<file path="src/rtl/qread_pkg.sv">
// Shared types and constants for the queue burst reader.
// Optional statistics are enabled by defining QREAD_STATS_EN.
package qread_pkg;

  typedef enum logic [1:0] {
    IDLE,
    READ,
    DRAIN,
    DONE
  } qread_state_t;

  // The skid holds the words still on their way to the stream. Two entries
  // cover the queue's one-cycle read latency at one word per cycle.
  localparam int SKID_DEPTH = 2;
  localparam int OCC_W      = $clog2(SKID_DEPTH + 1);

endpackage

</file>
<file path="src/rtl/qread_skid.sv">
// Two-entry FIFO of {last, data}. Entry 0 is the head and drives the outputs
// directly from a register. A push into a full skid is prevented upstream by
// the reader's dequeue credit.
module qread_skid
  import qread_pkg::*;
#(
  parameter int WIDTH = 8
) (
  input  logic             clk,
  input  logic             rst,
  input  logic             push,
  input  logic [WIDTH-1:0] push_data,
  input  logic             push_last,
  input  logic             pop,
  output logic             valid,
  output logic [WIDTH-1:0] data,
  output logic             last,
  output logic [OCC_W-1:0] occ
);

  logic [WIDTH:0] mem [SKID_DEPTH];
  logic [WIDTH:0] push_entry;
  logic           do_pop;

  assign push_entry = {push_last, push_data};
  assign do_pop     = pop && (occ != '0);

  // Shift-style storage: pops move entry 1 to the head, pushes fill the first free slot.
  // NOTE: state and storage use non-blocking assignments so every read in this block sees pre-edge values.
  always_ff @(posedge clk or posedge rst) begin
    if (rst) begin
      occ    <= '0;
      // NOTE: the entries are reset too, because the head entry drives the stream data port, which must read 0 out of reset.
      mem[0] <= '0;
      mem[1] <= '0;
    end else begin
      case ({push, do_pop})
        2'b10: begin
          if (occ == '0) mem[0] <= push_entry;
          else           mem[1] <= push_entry;
          occ <= occ + OCC_W'(1);
        end
        2'b01: begin
          mem[0] <= mem[1];
          occ    <= occ - OCC_W'(1);
        end
        2'b11: begin
          if (occ == OCC_W'(1)) begin
            mem[0] <= push_entry;
          end else begin
            mem[0] <= mem[1];
            mem[1] <= push_entry;
          end
        end
        default: ;
      endcase
    end
  end

  assign valid = (occ != '0);
  assign data  = mem[0][WIDTH-1:0];
  assign last  = mem[0][WIDTH];

endmodule

</file>
<file path="src/rtl/queue_burst_reader.sv">
// Drain-side burst controller for the parameterized queue. Pops up to
// burst_len words, absorbs the queue's one-cycle read latency in a two-entry
// skid and delivers the words on a valid/ready stream tagged with m_last.
// Define QREAD_STATS_EN to add the word_count and stall_count outputs.
module queue_burst_reader
  import qread_pkg::*;
#(
  parameter int WIDTH = 8,
  parameter int LEN_W = 8
) (
  input  logic             clk,
  input  logic             rst,
  input  logic             start,
  input  logic [LEN_W-1:0] burst_len,
  output logic             busy,
  output logic             done,
  output logic             q_deq,
  input  logic             q_empty,
  input  logic [WIDTH-1:0] q_data,
  output logic             m_valid,
  input  logic             m_ready,
  output logic [WIDTH-1:0] m_data,
  output logic             m_last
`ifdef QREAD_STATS_EN
  ,
  output logic [31:0]      word_count,
  output logic [31:0]      stall_count
`endif
);

  qread_state_t     state;
  logic [LEN_W-1:0] remaining;
  logic             in_flight;
  logic             in_flight_last;
  logic             credit;
  logic             skid_pop;
  logic [OCC_W-1:0] skid_occ;

  // A word accepted downstream this cycle frees its slot for a same-cycle dequeue,
  // which keeps a full-rate stream going with only two slots.
  assign skid_pop = m_valid && m_ready;
  assign credit   = (32'(skid_occ) + 32'(in_flight)) < (32'd2 + 32'(skid_pop));
  assign q_deq    = (state == READ) && !q_empty && (remaining != '0) && credit;

  // Burst sequencing; busy and done are registered alongside the state.
  always_ff @(posedge clk or posedge rst) begin
    if (rst) begin
      state     <= IDLE;
      remaining <= '0;
      busy      <= 1'b0;
      done      <= 1'b0;
    end else begin
      done <= 1'b0;
      case (state)
        IDLE: begin
          if (start) begin
            busy <= 1'b1;
            if (burst_len != '0) begin
              remaining <= burst_len;
              state     <= READ;
            end else begin
              state <= DONE;
              done  <= 1'b1;
            end
          end
        end
        READ: begin
          if (q_deq) begin
            remaining <= remaining - LEN_W'(1);
            if (remaining == LEN_W'(1)) state <= DRAIN;
          end
        end
        DRAIN: begin
          // Finish once nothing is in flight and the last buffered word leaves.
          if (!in_flight && ((skid_occ == '0) || ((skid_occ == OCC_W'(1)) && skid_pop))) begin
            state <= DONE;
            done  <= 1'b1;
          end
        end
        DONE: begin
          state <= IDLE;
          busy  <= 1'b0;
        end
      endcase
    end
  end

  // Track the dequeue whose data arrives next cycle and whether it ends the burst.
  always_ff @(posedge clk or posedge rst) begin
    if (rst) begin
      in_flight      <= 1'b0;
      in_flight_last <= 1'b0;
    end else begin
      in_flight      <= q_deq;
      in_flight_last <= q_deq && (remaining == LEN_W'(1));
    end
  end

  // The returning queue word is always captured: credit guarantees a free slot.
  qread_skid #(
    .WIDTH(WIDTH)
  ) u_skid (
    .clk       (clk),
    .rst       (rst),
    .push      (in_flight),
    .push_data (q_data),
    .push_last (in_flight_last),
    .pop       (skid_pop),
    .valid     (m_valid),
    .data      (m_data),
    .last      (m_last),
    .occ       (skid_occ)
  );

`ifdef QREAD_STATS_EN
  // Free-running transfer and underrun counters, wrapping modulo 2**32.
  always_ff @(posedge clk or posedge rst) begin
    if (rst) begin
      word_count  <= '0;
      stall_count <= '0;
    end else begin
      if (skid_pop) word_count <= word_count + 32'd1;
      if ((state == READ) && q_empty) stall_count <= stall_count + 32'd1;
    end
  end
`endif

endmodule

</file>
<file path="config.mk">
export PLATFORM = ihp-sg13g2
export DESIGN_NAME = queue_burst_reader
export DESIGN_NICKNAME = d
export VERILOG_FILES = /design/src/rtl/qread_pkg.sv /design/src/rtl/qread_skid.sv /design/src/rtl/queue_burst_reader.sv
export SDC_FILE = /design/constraint.sdc
export NUM_CORES = 1
export LEC_CHECK = 0
export BUFFER_PORTS_ARGS = -buffer_cell sg13g2_buf_4
export CORE_MARGIN = 20
export CORE_UTILIZATION = 40
export CTS_BUF_LIST = sg13g2_buf_8
export CTS_CLUSTER_DIAMETER = 120
export DETAILED_ROUTE_END_ITERATION = 16
export PLACE_DENSITY = 0.6
export SYNTH_ARGS = -nofsm -noshare
export SYNTH_HDL_FRONTEND = slang
export SYNTH_HIERARCHICAL = 1
export SYNTH_SLANG_ARGS = --single-unit
export TNS_END_PERCENT = 30
</file>
<file path="constraint.sdc">
create_clock -name clk -period 1.9 [get_ports clk]
set_clock_uncertainty 0.15 [all_clocks]
set_input_delay 0.285 -clock clk [delete_from_list [all_inputs] [get_ports clk]]
set_output_delay 0.285 -clock clk [all_outputs]
set_load 0.02 [all_outputs]
</file>
## After elaboration in Yosys (flattened, before gate mapping)

Index checks and enable logic that the tools add are counted.

| word-level totals | value |
|---|---|
| register bits | 34 |
| latch bits | 0 |
| memory bits (writable) | 0 |
| ROM bits | 0 |
| output and inout bits | 13 |
| memories | 0 |

| cells by class | value |
|---|---|
| add/subtract/negate cells | 5 |
| multiply operators | 0 |
| divide/modulo/power cells | 0 |
| $lt $le $gt $ge | 1 |
| eq/ne operators | 16 |
| shift operators | 0 |
| muxes and demuxes | 23 |
| bitwise gates (word level) | 0 |
| reductions and logical operators | 26 |

Operator list:

| kind | number |
|---|---|
| 9-bit 2-to-1 mux | 4 |
| 9-bit one-hot mux with 3 select lines | 1 |
| 8-bit 2-to-1 mux | 3 |
| 9-bit one-hot mux with 2 select lines | 1 |
| 8-bit one-hot mux with 2 select lines | 1 |
| 8-bit nonzero test | 2 |
| 2-bit inequality test (second input constant) | 7 |
| 2-bit 2-to-1 mux | 5 |
| 2-bit nonzero test | 5 |
| 2-bit equality test (second input constant) | 4 |
| 8-bit by 1-bit equality test with 1-bit output (second input constant) | 1 |
| 1-bit logical AND | 8 |
| 2-bit one-hot mux with 4 select lines | 1 |
| 4-bit AND reduction | 2 |
| 8-bit by 1-bit subtractor with 8-bit output (second input constant) | 1 |
| 2-bit by 1-bit equality test with 1-bit output (second input constant) | 3 |
| 2-bit zero test | 2 |
| 1-bit 2-to-1 mux | 4 |
| 1-bit one-hot mux with 2 select lines | 2 |
| 2-bit one-hot mux with 2 select lines | 1 |
| 2-bit AND reduction | 2 |
| 2-bit by 1-bit adder with 3-bit output | 1 |
| 2-bit by 1-bit adder with 3-bit output (first input constant) | 1 |
| 3-bit less-than comparator | 1 |
| other kinds (7) | 8 |

## Depth between registers and ports, before layout

Gate-level depths: netlist (run 1).

| depth | value |
|---|---|
| depth in word-level cells | 7 |
| depth in mapped cells | 9 |
| depth with buffers taken out | 8 |

## Modules after synthesis

The synthesis (run 1) kept the hierarchy.

By module, submodules not included:

| module | times used | cells each | area each (µm²) | sequential area each (µm²) |
|---|---|---|---|---|
| qread_skid | 1 | 102 | 1,848.9 | 979.8 |
| queue_burst_reader | 1 | 116 | 1,649.0 | 685.8 |

## Least setup slack after synthesis (run 1)

OpenSTA, ideal clock, no wires.

| timing | value |
|---|---|
| path kind | reg-to-reg |
| start | reg u_skid.occ[0] |
| end | reg remaining[3] |
| arrival | 1.401 ns |
| required time | 1.628 ns |
| setup slack | 0.227 ns |
| stages on the path, launching flop included | 9 |
| clock period less this slack | 1.673 ns |
| cell sequence | dfrbpq_1 -> nor2_1 -> inv_1 -> nand2_1 -> o21ai_1 -> nand4_1 -> a221oi_1 -> buf_2 -> mux2_1 |

| between the ends | value |
|---|---|
| longest elaborated chain between the ends | 7 |

Ends and longest elaborated chain:

| element | line | RTL |
|---|---|---|
| start, declared | qread_skid.sv:18 | `output logic [OCC_W-1:0] occ` |
| start signal, assigned | qread_skid.sv:41 | `occ <= occ + OCC_W'(1);` |
| start signal, assigned | qread_skid.sv:45 | `occ <= occ - OCC_W'(1);` |
| 2-bit nonzero test | qread_skid.sv:60 | `assign valid = (occ != '0);` |
| named net m_valid | queue_burst_reader.sv:20 | `output logic m_valid,` |
| 1-bit logical AND | queue_burst_reader.sv:41 | `assign skid_pop = m_valid && m_ready;` |
| 2-bit by 1-bit adder with 3-bit output | queue_burst_reader.sv:42 | `assign credit = (32'(skid_occ) + 32'(in_flight)) < (32'd2 + 32'(skid_pop));` |
| 3-bit less-than comparator | queue_burst_reader.sv:42 |  |
| 1-bit logical AND | queue_burst_reader.sv:43 | `assign q_deq = (state == READ) && !q_empty && (remaining != '0) && credit;` |
| 2-bit inequality test (no line) | -- |  |
| 4-bit AND reduction (no line) | -- |  |
| end signal, assigned | queue_burst_reader.sv:59 | `remaining <= burst_len;` |
| end signal, assigned | queue_burst_reader.sv:69 | `remaining <= remaining - LEN_W'(1);` |
| end, declared | queue_burst_reader.sv:32 | `logic [LEN_W-1:0] remaining;` |

The timed path passes the listed nets, and every way through them passes these cells.
A chain may end at the register's enable or synchronous reset.

## Worst setup path after layout (run 1)

| timing | value |
|---|---|
| start | reg u_skid.occ[0] |
| end | out q_deq |

| between the ends | value |
|---|---|
| longest elaborated chain between the ends | 5 |

Ends and longest elaborated chain:

| element | line | RTL |
|---|---|---|
| 2-bit nonzero test | qread_skid.sv:60 |  |
| 1-bit logical AND | queue_burst_reader.sv:41 |  |
| 2-bit by 1-bit adder with 3-bit output | queue_burst_reader.sv:42 |  |
| 3-bit less-than comparator (*) | queue_burst_reader.sv:42 |  |
| 1-bit logical AND (*) | queue_burst_reader.sv:43 |  |
| end, declared | queue_burst_reader.sv:17 | `output logic q_deq,` |

Every way passes the cells marked *; elsewhere a longest branch is shown, timed or not.

==> results.toml, run 1 <==
[cts]
clock_sinks = 34
holdBufCountCts = 0
cts_tree = "built"
htreeDepth = 3
clk_path_buf_depth = 2
post-cts-setup-buffers = 0
numCtsBuffers = 9
path_clk_slew_ns = 0.03
clockRootBuffer = "buf_8"
insertion_delay_ns = 0.17
post_cts_resized = 0

[yosys]
synth_ff_type = "dfrbpq_1"
synth_area_leaders = "dfrbpq_1 48%, mux2_1 6.7%, o21ai_1 4.9%"
synthCells = 218
yosysUniqueCellTypes = 33
synth_area_um2 = 3500
synth_area_leader_cell = "dfrbpq_1"
yosys_warnings = 4
ys_seq_area_share_pct = 47.6
synth.ff_latch_count = 34
syn_nets = 239
syn_area_per_cell_um2 = 16.0
synth_top_area_share_pct = 47.6

[global_routing]
overflow = 0
grt_pass1_vias = 1715
antenna_found_initial = 0
grt_usage_pct = 5.48
grt_pass1_wl_mm = 10.5
grt_max_degree = 9

[detailed_routing]
firstDrtPassIters = 4
metal2_length_mm = 3.46
wl_mm = 6.64
vias = 1723
viasPerCell = 6.36
drc = 0
ant_nets = 0
wire_per_inst_um = 24.5
wl_metal4_um = 107
dr_wl_metal3_mm = 3.07
top_layer_used = "Metal4"
drt_iter0_markers = 78

[finish]
fin_nets = 288
nFillCells = 514
drive_gt1_share_pct = 18.8
seq_area_um2 = 1670
fin_cells = 271
syn2layout_area_growth_pct = 20.7
antenna_cells = 0
multi_input_area_um2 = 1510

[sta]
hold_violations = 0
drv_fanout = 0
setup_tns_ns = 0
fin_crit_ns = 1.69
worst_pin_slew_ns = 0.264
hold_slack_ns = 0.144
setup_viol = 0
post-route-period-util_pct = 88.8
finalMaxSlewViolations = 0
timing.final.ws_setup_ns = 0.213
max_slew_margin_pct = 89.5
rsz0062_at_grt = "false"
timing.fmax_mhz = 593

[critical_path]
reg2reg_slack_ns = 0.31
critPathCaptureType = "output pin"
startpoint = "u_skid/occ[0]$_DFFE_PP0P_"
r2r_start = "u_skid/occ[0]$_DFFE_PP0P_"
crit_required_ns = 1.46
path_max_fanout = 7
path_cells = "nor2_1 > inv_1 > nand2_1 > o21ai_1 > nand4_1 > buf_1 > inv_2 > buf_4"
rr_endpoint = "remaining[3]$_DFFE_PP0P_"
arrival_ns = 1.25
slowest_stage = "dfrbpq_1"
cp-start-kind = "flip-flop"
worstSetupPathType = "flip-flop to output pin"
worst_r2r_path_depth = 8
cpPeakStageDelay_ns = 0.23

[placed_design]
place_ws_ns = 0.307
dp.cells = 256
port_buffers = 33
gp_congestion = 0.503
dpl.hpwl_mm = 5.04

[floorplan]
fp.dieW_um = 134
core_region_area_um2 = 8450
fp.dieArea_um2 = 17800
die_h_um = 134
initial_utilization_pct = 41.4
nWellTaps = 0
floorplan.rows = 24
ios = 34

[min_path]
min_path_cells = 2
worstHoldStart = "u_skid/mem[1]$_DFFE_PP0P_"
min_path_type = "flip-flop to flip-flop"
holdPathEnd = "u_skid/data[1]$_DFFE_PP0P_"

[pwr]
power_leakage_nw = 285
p_total_mw = 3.11
p_per_area_nw_per_um2 = 737
vdd.ir_drop.worst_uv = 6190

[status]
status = "finished clean"

[job]
drv_cap = 0
## layer usage
| layer | up-vias | track usage, % |
|---|---|---|
| Metal5 | - | 0 |
| Metal4 | 0 | 0 |
| Metal3 | 22 | 8.64 |
| Metal2 | 809 | 14.0 |
| Metal1 | 892 | - |
## layout by cell type (no fill, tap or decap), types with 3 or more instances in the layout
master | synthesis | layout
o21ai_1 | 19 | 19
nor3_1 | 15 | 15
a22oi_1 | 7 | 7
mux2_1 | 13 | 13
buf_4 | 0 | 33
nor4_1 | 3 | 3
a21oi_1 | 13 | 13
inv_1 | 29 | 35
a221oi_1 | 10 | 10
nor2_1 | 12 | 12
buf_8 | 3 | 10
nand4_1 | 4 | 4
nand3b_1 | 3 | 3
buf_1 | 10 | 19
nor2b_1 | 4 | 4
a21o_1 | 3 | 3
nand3_1 | 4 | 4
nand2b_1 | 6 | 6
nand2_1 | 6 | 6
dfrbpq_1 | 34 | 34
or2_1 | 3 | 3
## how the worst max path moves through the flow
| stage | cells past startpoint | slack, ns | end |
|---|---|---|---|
| finish | 8 | 0.21 | q_deq |
| global route | 8 | 0.05 | q_deq |
| CTS | 8 | 0.19 | q_deq |
| detailed placement | 7 | 0.31 | remaining[3]$_DFFE_PP0P_ |
| global placement | 7 | 0.33 | remaining[3]$_DFFE_PP0P_ |
| floorplan | 8 | 0.23 | remaining[3]$_DFFE_PP0P_ |
## worst max-delay path: cells and delay by family, from the launching register on
family | cells | cell delay, ns
AOI/OAI and AO/OA | 1 | 0.15
buffers and inverters | 4 | 0.35
and+or+nand+nor | 3 | 0.34
DFF | 1 | 0.23
## per-stage QoR
stage                     utilization [%]  instance area (um^2)
after global routing                 50.0                  4220
after floorplan                         -                  3500
after detailed placement             47.1                  3980
after CTS                            50.0                  4220
final                                50.0                  4220
after global placement               47.1                  3980
## registers in the layout, indices dropped and copies added, names as in the netlist
name            cells
in_flight_last      1
remaining           8
u_skid/occ          2
busy                1
u_skid/mem          9
done                1
state               2
u_skid/data         8
in_flight           1
u_skid/last         1
## cells in the mapped netlist, types with 2 or more instances
master     n
nor2_1    12
or2_1      3
nor2b_1    4
nand2b_1   6
o21ai_1   19
nand3b_1   3
nand4_1    4
mux2_1    13
or4_1      2
inv_1     29
nor4_1     3
buf_8      3
dfrbpq_1  34
a21oi_1   13
a22oi_1    7
or3_2      2
and2_1     2
nor3_1    15
a221oi_1  10
nand2_1    6
buf_1     10
a21o_1     3
nand3_1    4
buf_2      2
## cell families (layout without fill, tap and decap cells)
kind of cell,Yosys count,after routing,share of synthesized area (%)
AO/OA/AOI/OAI,53,53,16.1
XOR/XNOR,1,1,0.415
buffers and inverters,45,98,9.34
flip-flops,34,34,47.6
multiplexers,13,13,6.74
AND/OR/NAND/NOR,72,72,19.8
## final cells by class
class | instances | area share, %
clock buffers | 9 | 5.03
clock inverters | 6 | 0.774
repair buffers | 53 | 15.2
multi-input cells | 139 | 35.7
flip-flops and latches | 34 | 39.4
inverters | 30 | 3.91
## power breakdown
group,internal [mW],total (mW),switching [mW]
clock network,0.356,0.562,0.205
registers,1.39,1.53,0.141
logic,0.508,1.02,0.517
total,2.25,3.11,0.863
Power figures use the tool's default switching activity.
==> run 2: changes to the inputs <==
- CORE_ASPECT_RATIO: not set -> 1.2
- clock period: 1.9 -> 1.85 ns (I/O delays scaled with it)
==> results.toml, run 2 (synthesis gave the netlist of run 1 again) <==
[floorplan]
ios = 34
initial_utilization_pct = 41.9
core_region_area_um2 = 8350
fp.dieW_um = 125
floorplan.rows = 26
die_h_um = 142
nWellTaps = 0
fp.dieArea_um2 = 17900

[global_routing]
overflow = 0
grt_max_degree = 9
grt_pass1_wl_mm = 10.7
grt_pass1_vias = 1750
antenna_found_initial = 0
grt_usage_pct = 5.48

[critical_path]
path_max_fanout = 7
cp-start-kind = "flip-flop"
cp_top_family = "buffers and inverters"
path_cells = "nor2_1 > inv_1 > nand2_1 > o21ai_1 > nand4_1 > buf_1 > inv_2 > buf_4"
slowest_stage = "dfrbpq_1"
crit_required_ns = 1.42
cp_num_buf_inv = 4
cpPeakStageDelay_ns = 0.23
arrival_ns = 1.27
worstSetupPathType = "flip-flop to output pin"
critPathCaptureType = "output pin"

[cts]
numCtsBuffers = 9
clockRootBuffer = "buf_8"
clock_sinks = 34
post-cts-setup-buffers = 0
path_clk_slew_ns = 0.03
holdBufCountCts = 0
cts_tree = "built"
clk_path_buf_depth = 2
insertion_delay_ns = 0.17
post_cts_resized = 0
htreeDepth = 3

[detailed_routing]
ant_nets = 0
vias = 1655
wl_mm = 6.45
wire_per_inst_um = 23.8
metal2_length_mm = 3.52
wl_metal4_um = 81
drc = 0
dr_wl_metal3_mm = 2.85
firstDrtPassIters = 4
viasPerCell = 6.11
top_layer_used = "Metal4"
drt_iter0_markers = 186

[finish]
syn2layout_area_growth_pct = 20.3
fin_util_pct = 50.4
regMostFlops = "u_skid/mem"
fin_nets = 288
final_common_cell = "inv_1"
final_cell_mix = "35 x inv_1, 34 x dfrbpq_1, 33 x buf_4"
drive_gt1_share_pct = 18.8
largest_register_ffs = 9
antenna_cells = 0

[sta]
fin_crit_ns = 1.70
setup_viol = 0
worst_pin_slew_ns = 0.404
hold_violations = 0
timing.final.ws_setup_ns = 0.152
max_slew_margin_pct = 83.9
post-route-period-util_pct = 91.8
finalMaxSlewViolations = 0
timing.fmax_mhz = 589
drv_fanout = 0
setup_tns_ns = 0
rsz0062_at_grt = "false"

[placed_design]
gp_congestion = 0.485
dpl.hpwl_mm = 5.11
place_ws_ns = 0.270
port_buffers = 33

[status]
status = "finished clean"

[pwr]
power_leakage_nw = 278
vdd.ir_drop.worst_uv = 6160
p_per_area_nw_per_um2 = 753

[job]
drv_cap = 0

[min_path]
min_path_type = "flip-flop to flip-flop"
## run 2: power breakdown
part           total (mW)  internal [mW]  switching (mW)
clock               0.575          0.366           0.209
combinational        1.02          0.507           0.514
sequential           1.57           1.42           0.150
## run 2: layout make-up
cell class | instances | area [um^2]
Timing Repair Buffer | 53 | 626
Inverter | 30 | 165
Clock buffer | 9 | 212
Clock inverter | 6 | 32.7
Multi-Input combinational cell | 139 | 1510
Fill cell | 520 | 4140
Sequential cell | 34 | 1670
## run 2: worst register-to-register path: stages, from the launching register on
cell and delay (ns):
dfrbpq_1 0.23, nor2_1 0.07, inv_1 0.05, nand2_1 0.10, o21ai_1 0.15, nand4_1 0.16, a221oi_1 0.16, buf_1 0.18
mux2_1 0.19
## run 2: metal layers
| layer | up-vias | global-route usage [%] |
|---|---|---|
| Metal2 | 747 | 14.4 |
| Metal5 | - | 0 |
| Metal1 | 890 | - |
| Metal4 | 0 | 0 |
| Metal3 | 18 | 8.35 |
## run 2: worst paths after layout
path	start	end	depth (start not counted)	slack [ns]
setup / recovery	u_skid/occ[0]$_DFFE_PP0P_	q_deq	8	0.15
max in group asynchronous	rst	done$_DFF_PP0_	3	0.95
min in group asynchronous	rst	remaining[7]$_DFFE_PP0P_	2	0.31
setup reg to reg	u_skid/occ[0]$_DFFE_PP0P_	remaining[5]$_DFFE_PP0P_	8	0.27
hold / removal	u_skid/mem[8]$_DFFE_PP0P_	u_skid/last$_DFFE_PP0P_	2	0.15
hold reg to reg	u_skid/mem[8]$_DFFE_PP0P_	u_skid/last$_DFFE_PP0P_	2	0.15
## run 2: metrics by stage
| step | power, mW | std cells | instance area [um^2] | hold slack [ns] |
|---|---|---|---|---|
| global route | 3.37 | 271 | 4210 | 0.133 |
| floorplan | 2.30 | 218 | 3500 | 0.123 |
| finish | 3.17 | 271 | 4210 | 0.146 |
| global placement | 2.60 | 256 | 3960 | 0.137 |
| CTS | 3.20 | 271 | 4210 | 0.138 |
| detailed placement | 2.61 | 256 | 3960 | 0.140 |
==> run 3: changes to the inputs <==
- BUFFER_PORTS_ARGS: -buffer_cell sg13g2_buf_4 -> -buffer_cell sg13g2_buf_2
- PLACE_DENSITY: 0.6 -> not set
==> results.toml, run 3 (synthesis gave the netlist of run 1 again) <==
[critical_path]
cp-start-kind = "flip-flop"
path_cells = "nor2_1 > inv_1 > nand2_1 > o21ai_1 > nand4_1 > buf_1 > inv_2 > buf_2"
slowest_stage = "dfrbpq_1"
path_max_fanout = 7
cp_top_family = "buffers and inverters"
cp_num_buf_inv = 4
cpPeakStageDelay_ns = 0.23
critPathCaptureType = "output pin"
crit_required_ns = 1.42
worstSetupPathType = "flip-flop to output pin"
arrival_ns = 1.26

[pwr]
power_leakage_nw = 291
clkPwrFrac_pct = 18.4
p_seq_share_pct = 50.2
comb_power_share_pct = 31.3
p_per_area_nw_per_um2 = 777
internal_power_mw = 2.23
switching_share_pct = 28.5
vdd.ir_drop.worst_uv = 8270
p_sw_uw = 891

[placed_design]
dp.cells = 255
port_buffers = 33
place_ws_ns = 0.278
gp_congestion = 0.510
dpl.hpwl_mm = 5.15

[cts]
post-cts-setup-buffers = 0
insertion_delay_ns = 0.17
holdBufCountCts = 0
cts_tree = "built"
htreeDepth = 3
clockRootBuffer = "buf_8"
numCtsBuffers = 9
path_clk_slew_ns = 0.03
clock_sinks = 34
post_cts_resized = 0
clk_path_buf_depth = 2

[finish]
final_cell_mix = "35 x inv_1, 34 x dfrbpq_1, 34 x buf_2"
fin_cells = 270
fin_nets = 287
syn2layout_area_growth_pct = 14.9
nFillCells = 499
largest_register_ffs = 9
final_common_cell = "inv_1"
multi_input_area_um2 = 1510
seq_area_um2 = 1670
regMostFlops = "u_skid/mem"
drive_gt1_share_pct = 18.9
antenna_cells = 0

[global_routing]
overflow = 0
grt_pass1_vias = 1763
grt_max_degree = 9
grt_pass1_wl_mm = 10.7
antenna_found_initial = 0
grt_usage_pct = 5.48

[detailed_routing]
firstDrtPassIters = 4
vias = 1703
drc = 0
ant_nets = 0
dr_wl_metal3_mm = 3.08
metal2_length_mm = 3.43
wire_per_inst_um = 24.6
wl_metal4_um = 125
drt_iter0_markers = 145
wl_mm = 6.66
viasPerCell = 6.31

[floorplan]
core_region_area_um2 = 8350
nWellTaps = 0
fp.dieArea_um2 = 17900
initial_utilization_pct = 41.9
floorplan.rows = 26
fp.dieW_um = 125
ios = 34
die_h_um = 142

[sta]
setup_tns_ns = 0
max_slew_margin_pct = 80.9
worst_pin_slew_ns = 0.480
rsz0062_at_grt = "false"
fin_crit_ns = 1.69
setup_viol = 0
finalMaxSlewViolations = 0
post-route-period-util_pct = 91.5
timing.fmax_mhz = 591
timing.final.ws_setup_ns = 0.158
drv_fanout = 0
hold_violations = 0

[status]
status = "finished clean"

[min_path]
min_path_type = "flip-flop to flip-flop"

[job]
drv_cap = 0
[run 3: cell types whose count changed in the layout (fill, tap and decap cells not counted), sizes merged]
cell	delta
buf	-1
[run 3: routing by layer]
| layer | global-route usage [%] | up-vias | share of wire (%) |
|---|---|---|---|
| Metal4 | 0.0812 | 4 | 1.9 |
| Metal2 | 13.5 | 780 | 52 |
| Metal1 | - | 890 | - |
| Metal3 | 8.94 | 29 | 46 |
| Metal5 | 0 | - | 0.20 |
[run 3: final cells by class]
class,count,area share (%)
clock buffer,9,5.28
clock inverter,6,0.812
sequential,34,41.4
timing repair buffer,52,10.9
inverter,30,4.11
multi-input combinational,139,37.5
[run 3: final timing paths]
kind / from / end / slack (ns) / cells past startpoint
max in group asynchronous: rst / in_flight_last$_DFF_PP0_ / 0.95 / 3
min: u_skid/data[1]$_DFFE_PP0P_ / u_skid/data[1]$_DFFE_PP0P_ / 0.15 / 2
max reg2reg: u_skid/occ[1]$_DFFE_PP0P_ / remaining[3]$_DFFE_PP0P_ / 0.28 / 8
min in group asynchronous: rst / u_skid/mem[5]$_DFFE_PP0P_ / 0.28 / 2
min reg2reg: u_skid/data[1]$_DFFE_PP0P_ / u_skid/data[1]$_DFFE_PP0P_ / 0.15 / 2
max: u_skid/occ[1]$_DFFE_PP0P_ / q_deq / 0.16 / 8
[run 3: tightest hold or removal path: stages (launching register included)]
cell      delay, ns
dfrbpq_1       0.17
inv_1          0.03
a221oi_1       0.06
[run 3: power groups by stage]
stage          combinational, mW  sequential (mW)  clock (mW)
2_1_floorplan              0.739             1.56           0
3_3_place_gp               0.960             1.58           0
3_5_place_dp               0.977             1.58           0
4_1_cts                    0.984             1.57       0.590
5_1_grt                     1.09             1.60       0.621
6_report                   0.979             1.57       0.576
[run 3: stage by stage]
stage               hold WS [ns]  total power, mW  area (um^2)  utilization (%)
floorplan                  0.123             2.30         3500                -
global placement           0.138             2.54         3780             45.2
detailed placement         0.143             2.56         3780             45.2
CTS                        0.149             3.15         4020             48.2
global route               0.149             3.31         4020             48.2
finish                     0.147             3.12         4020             48.2
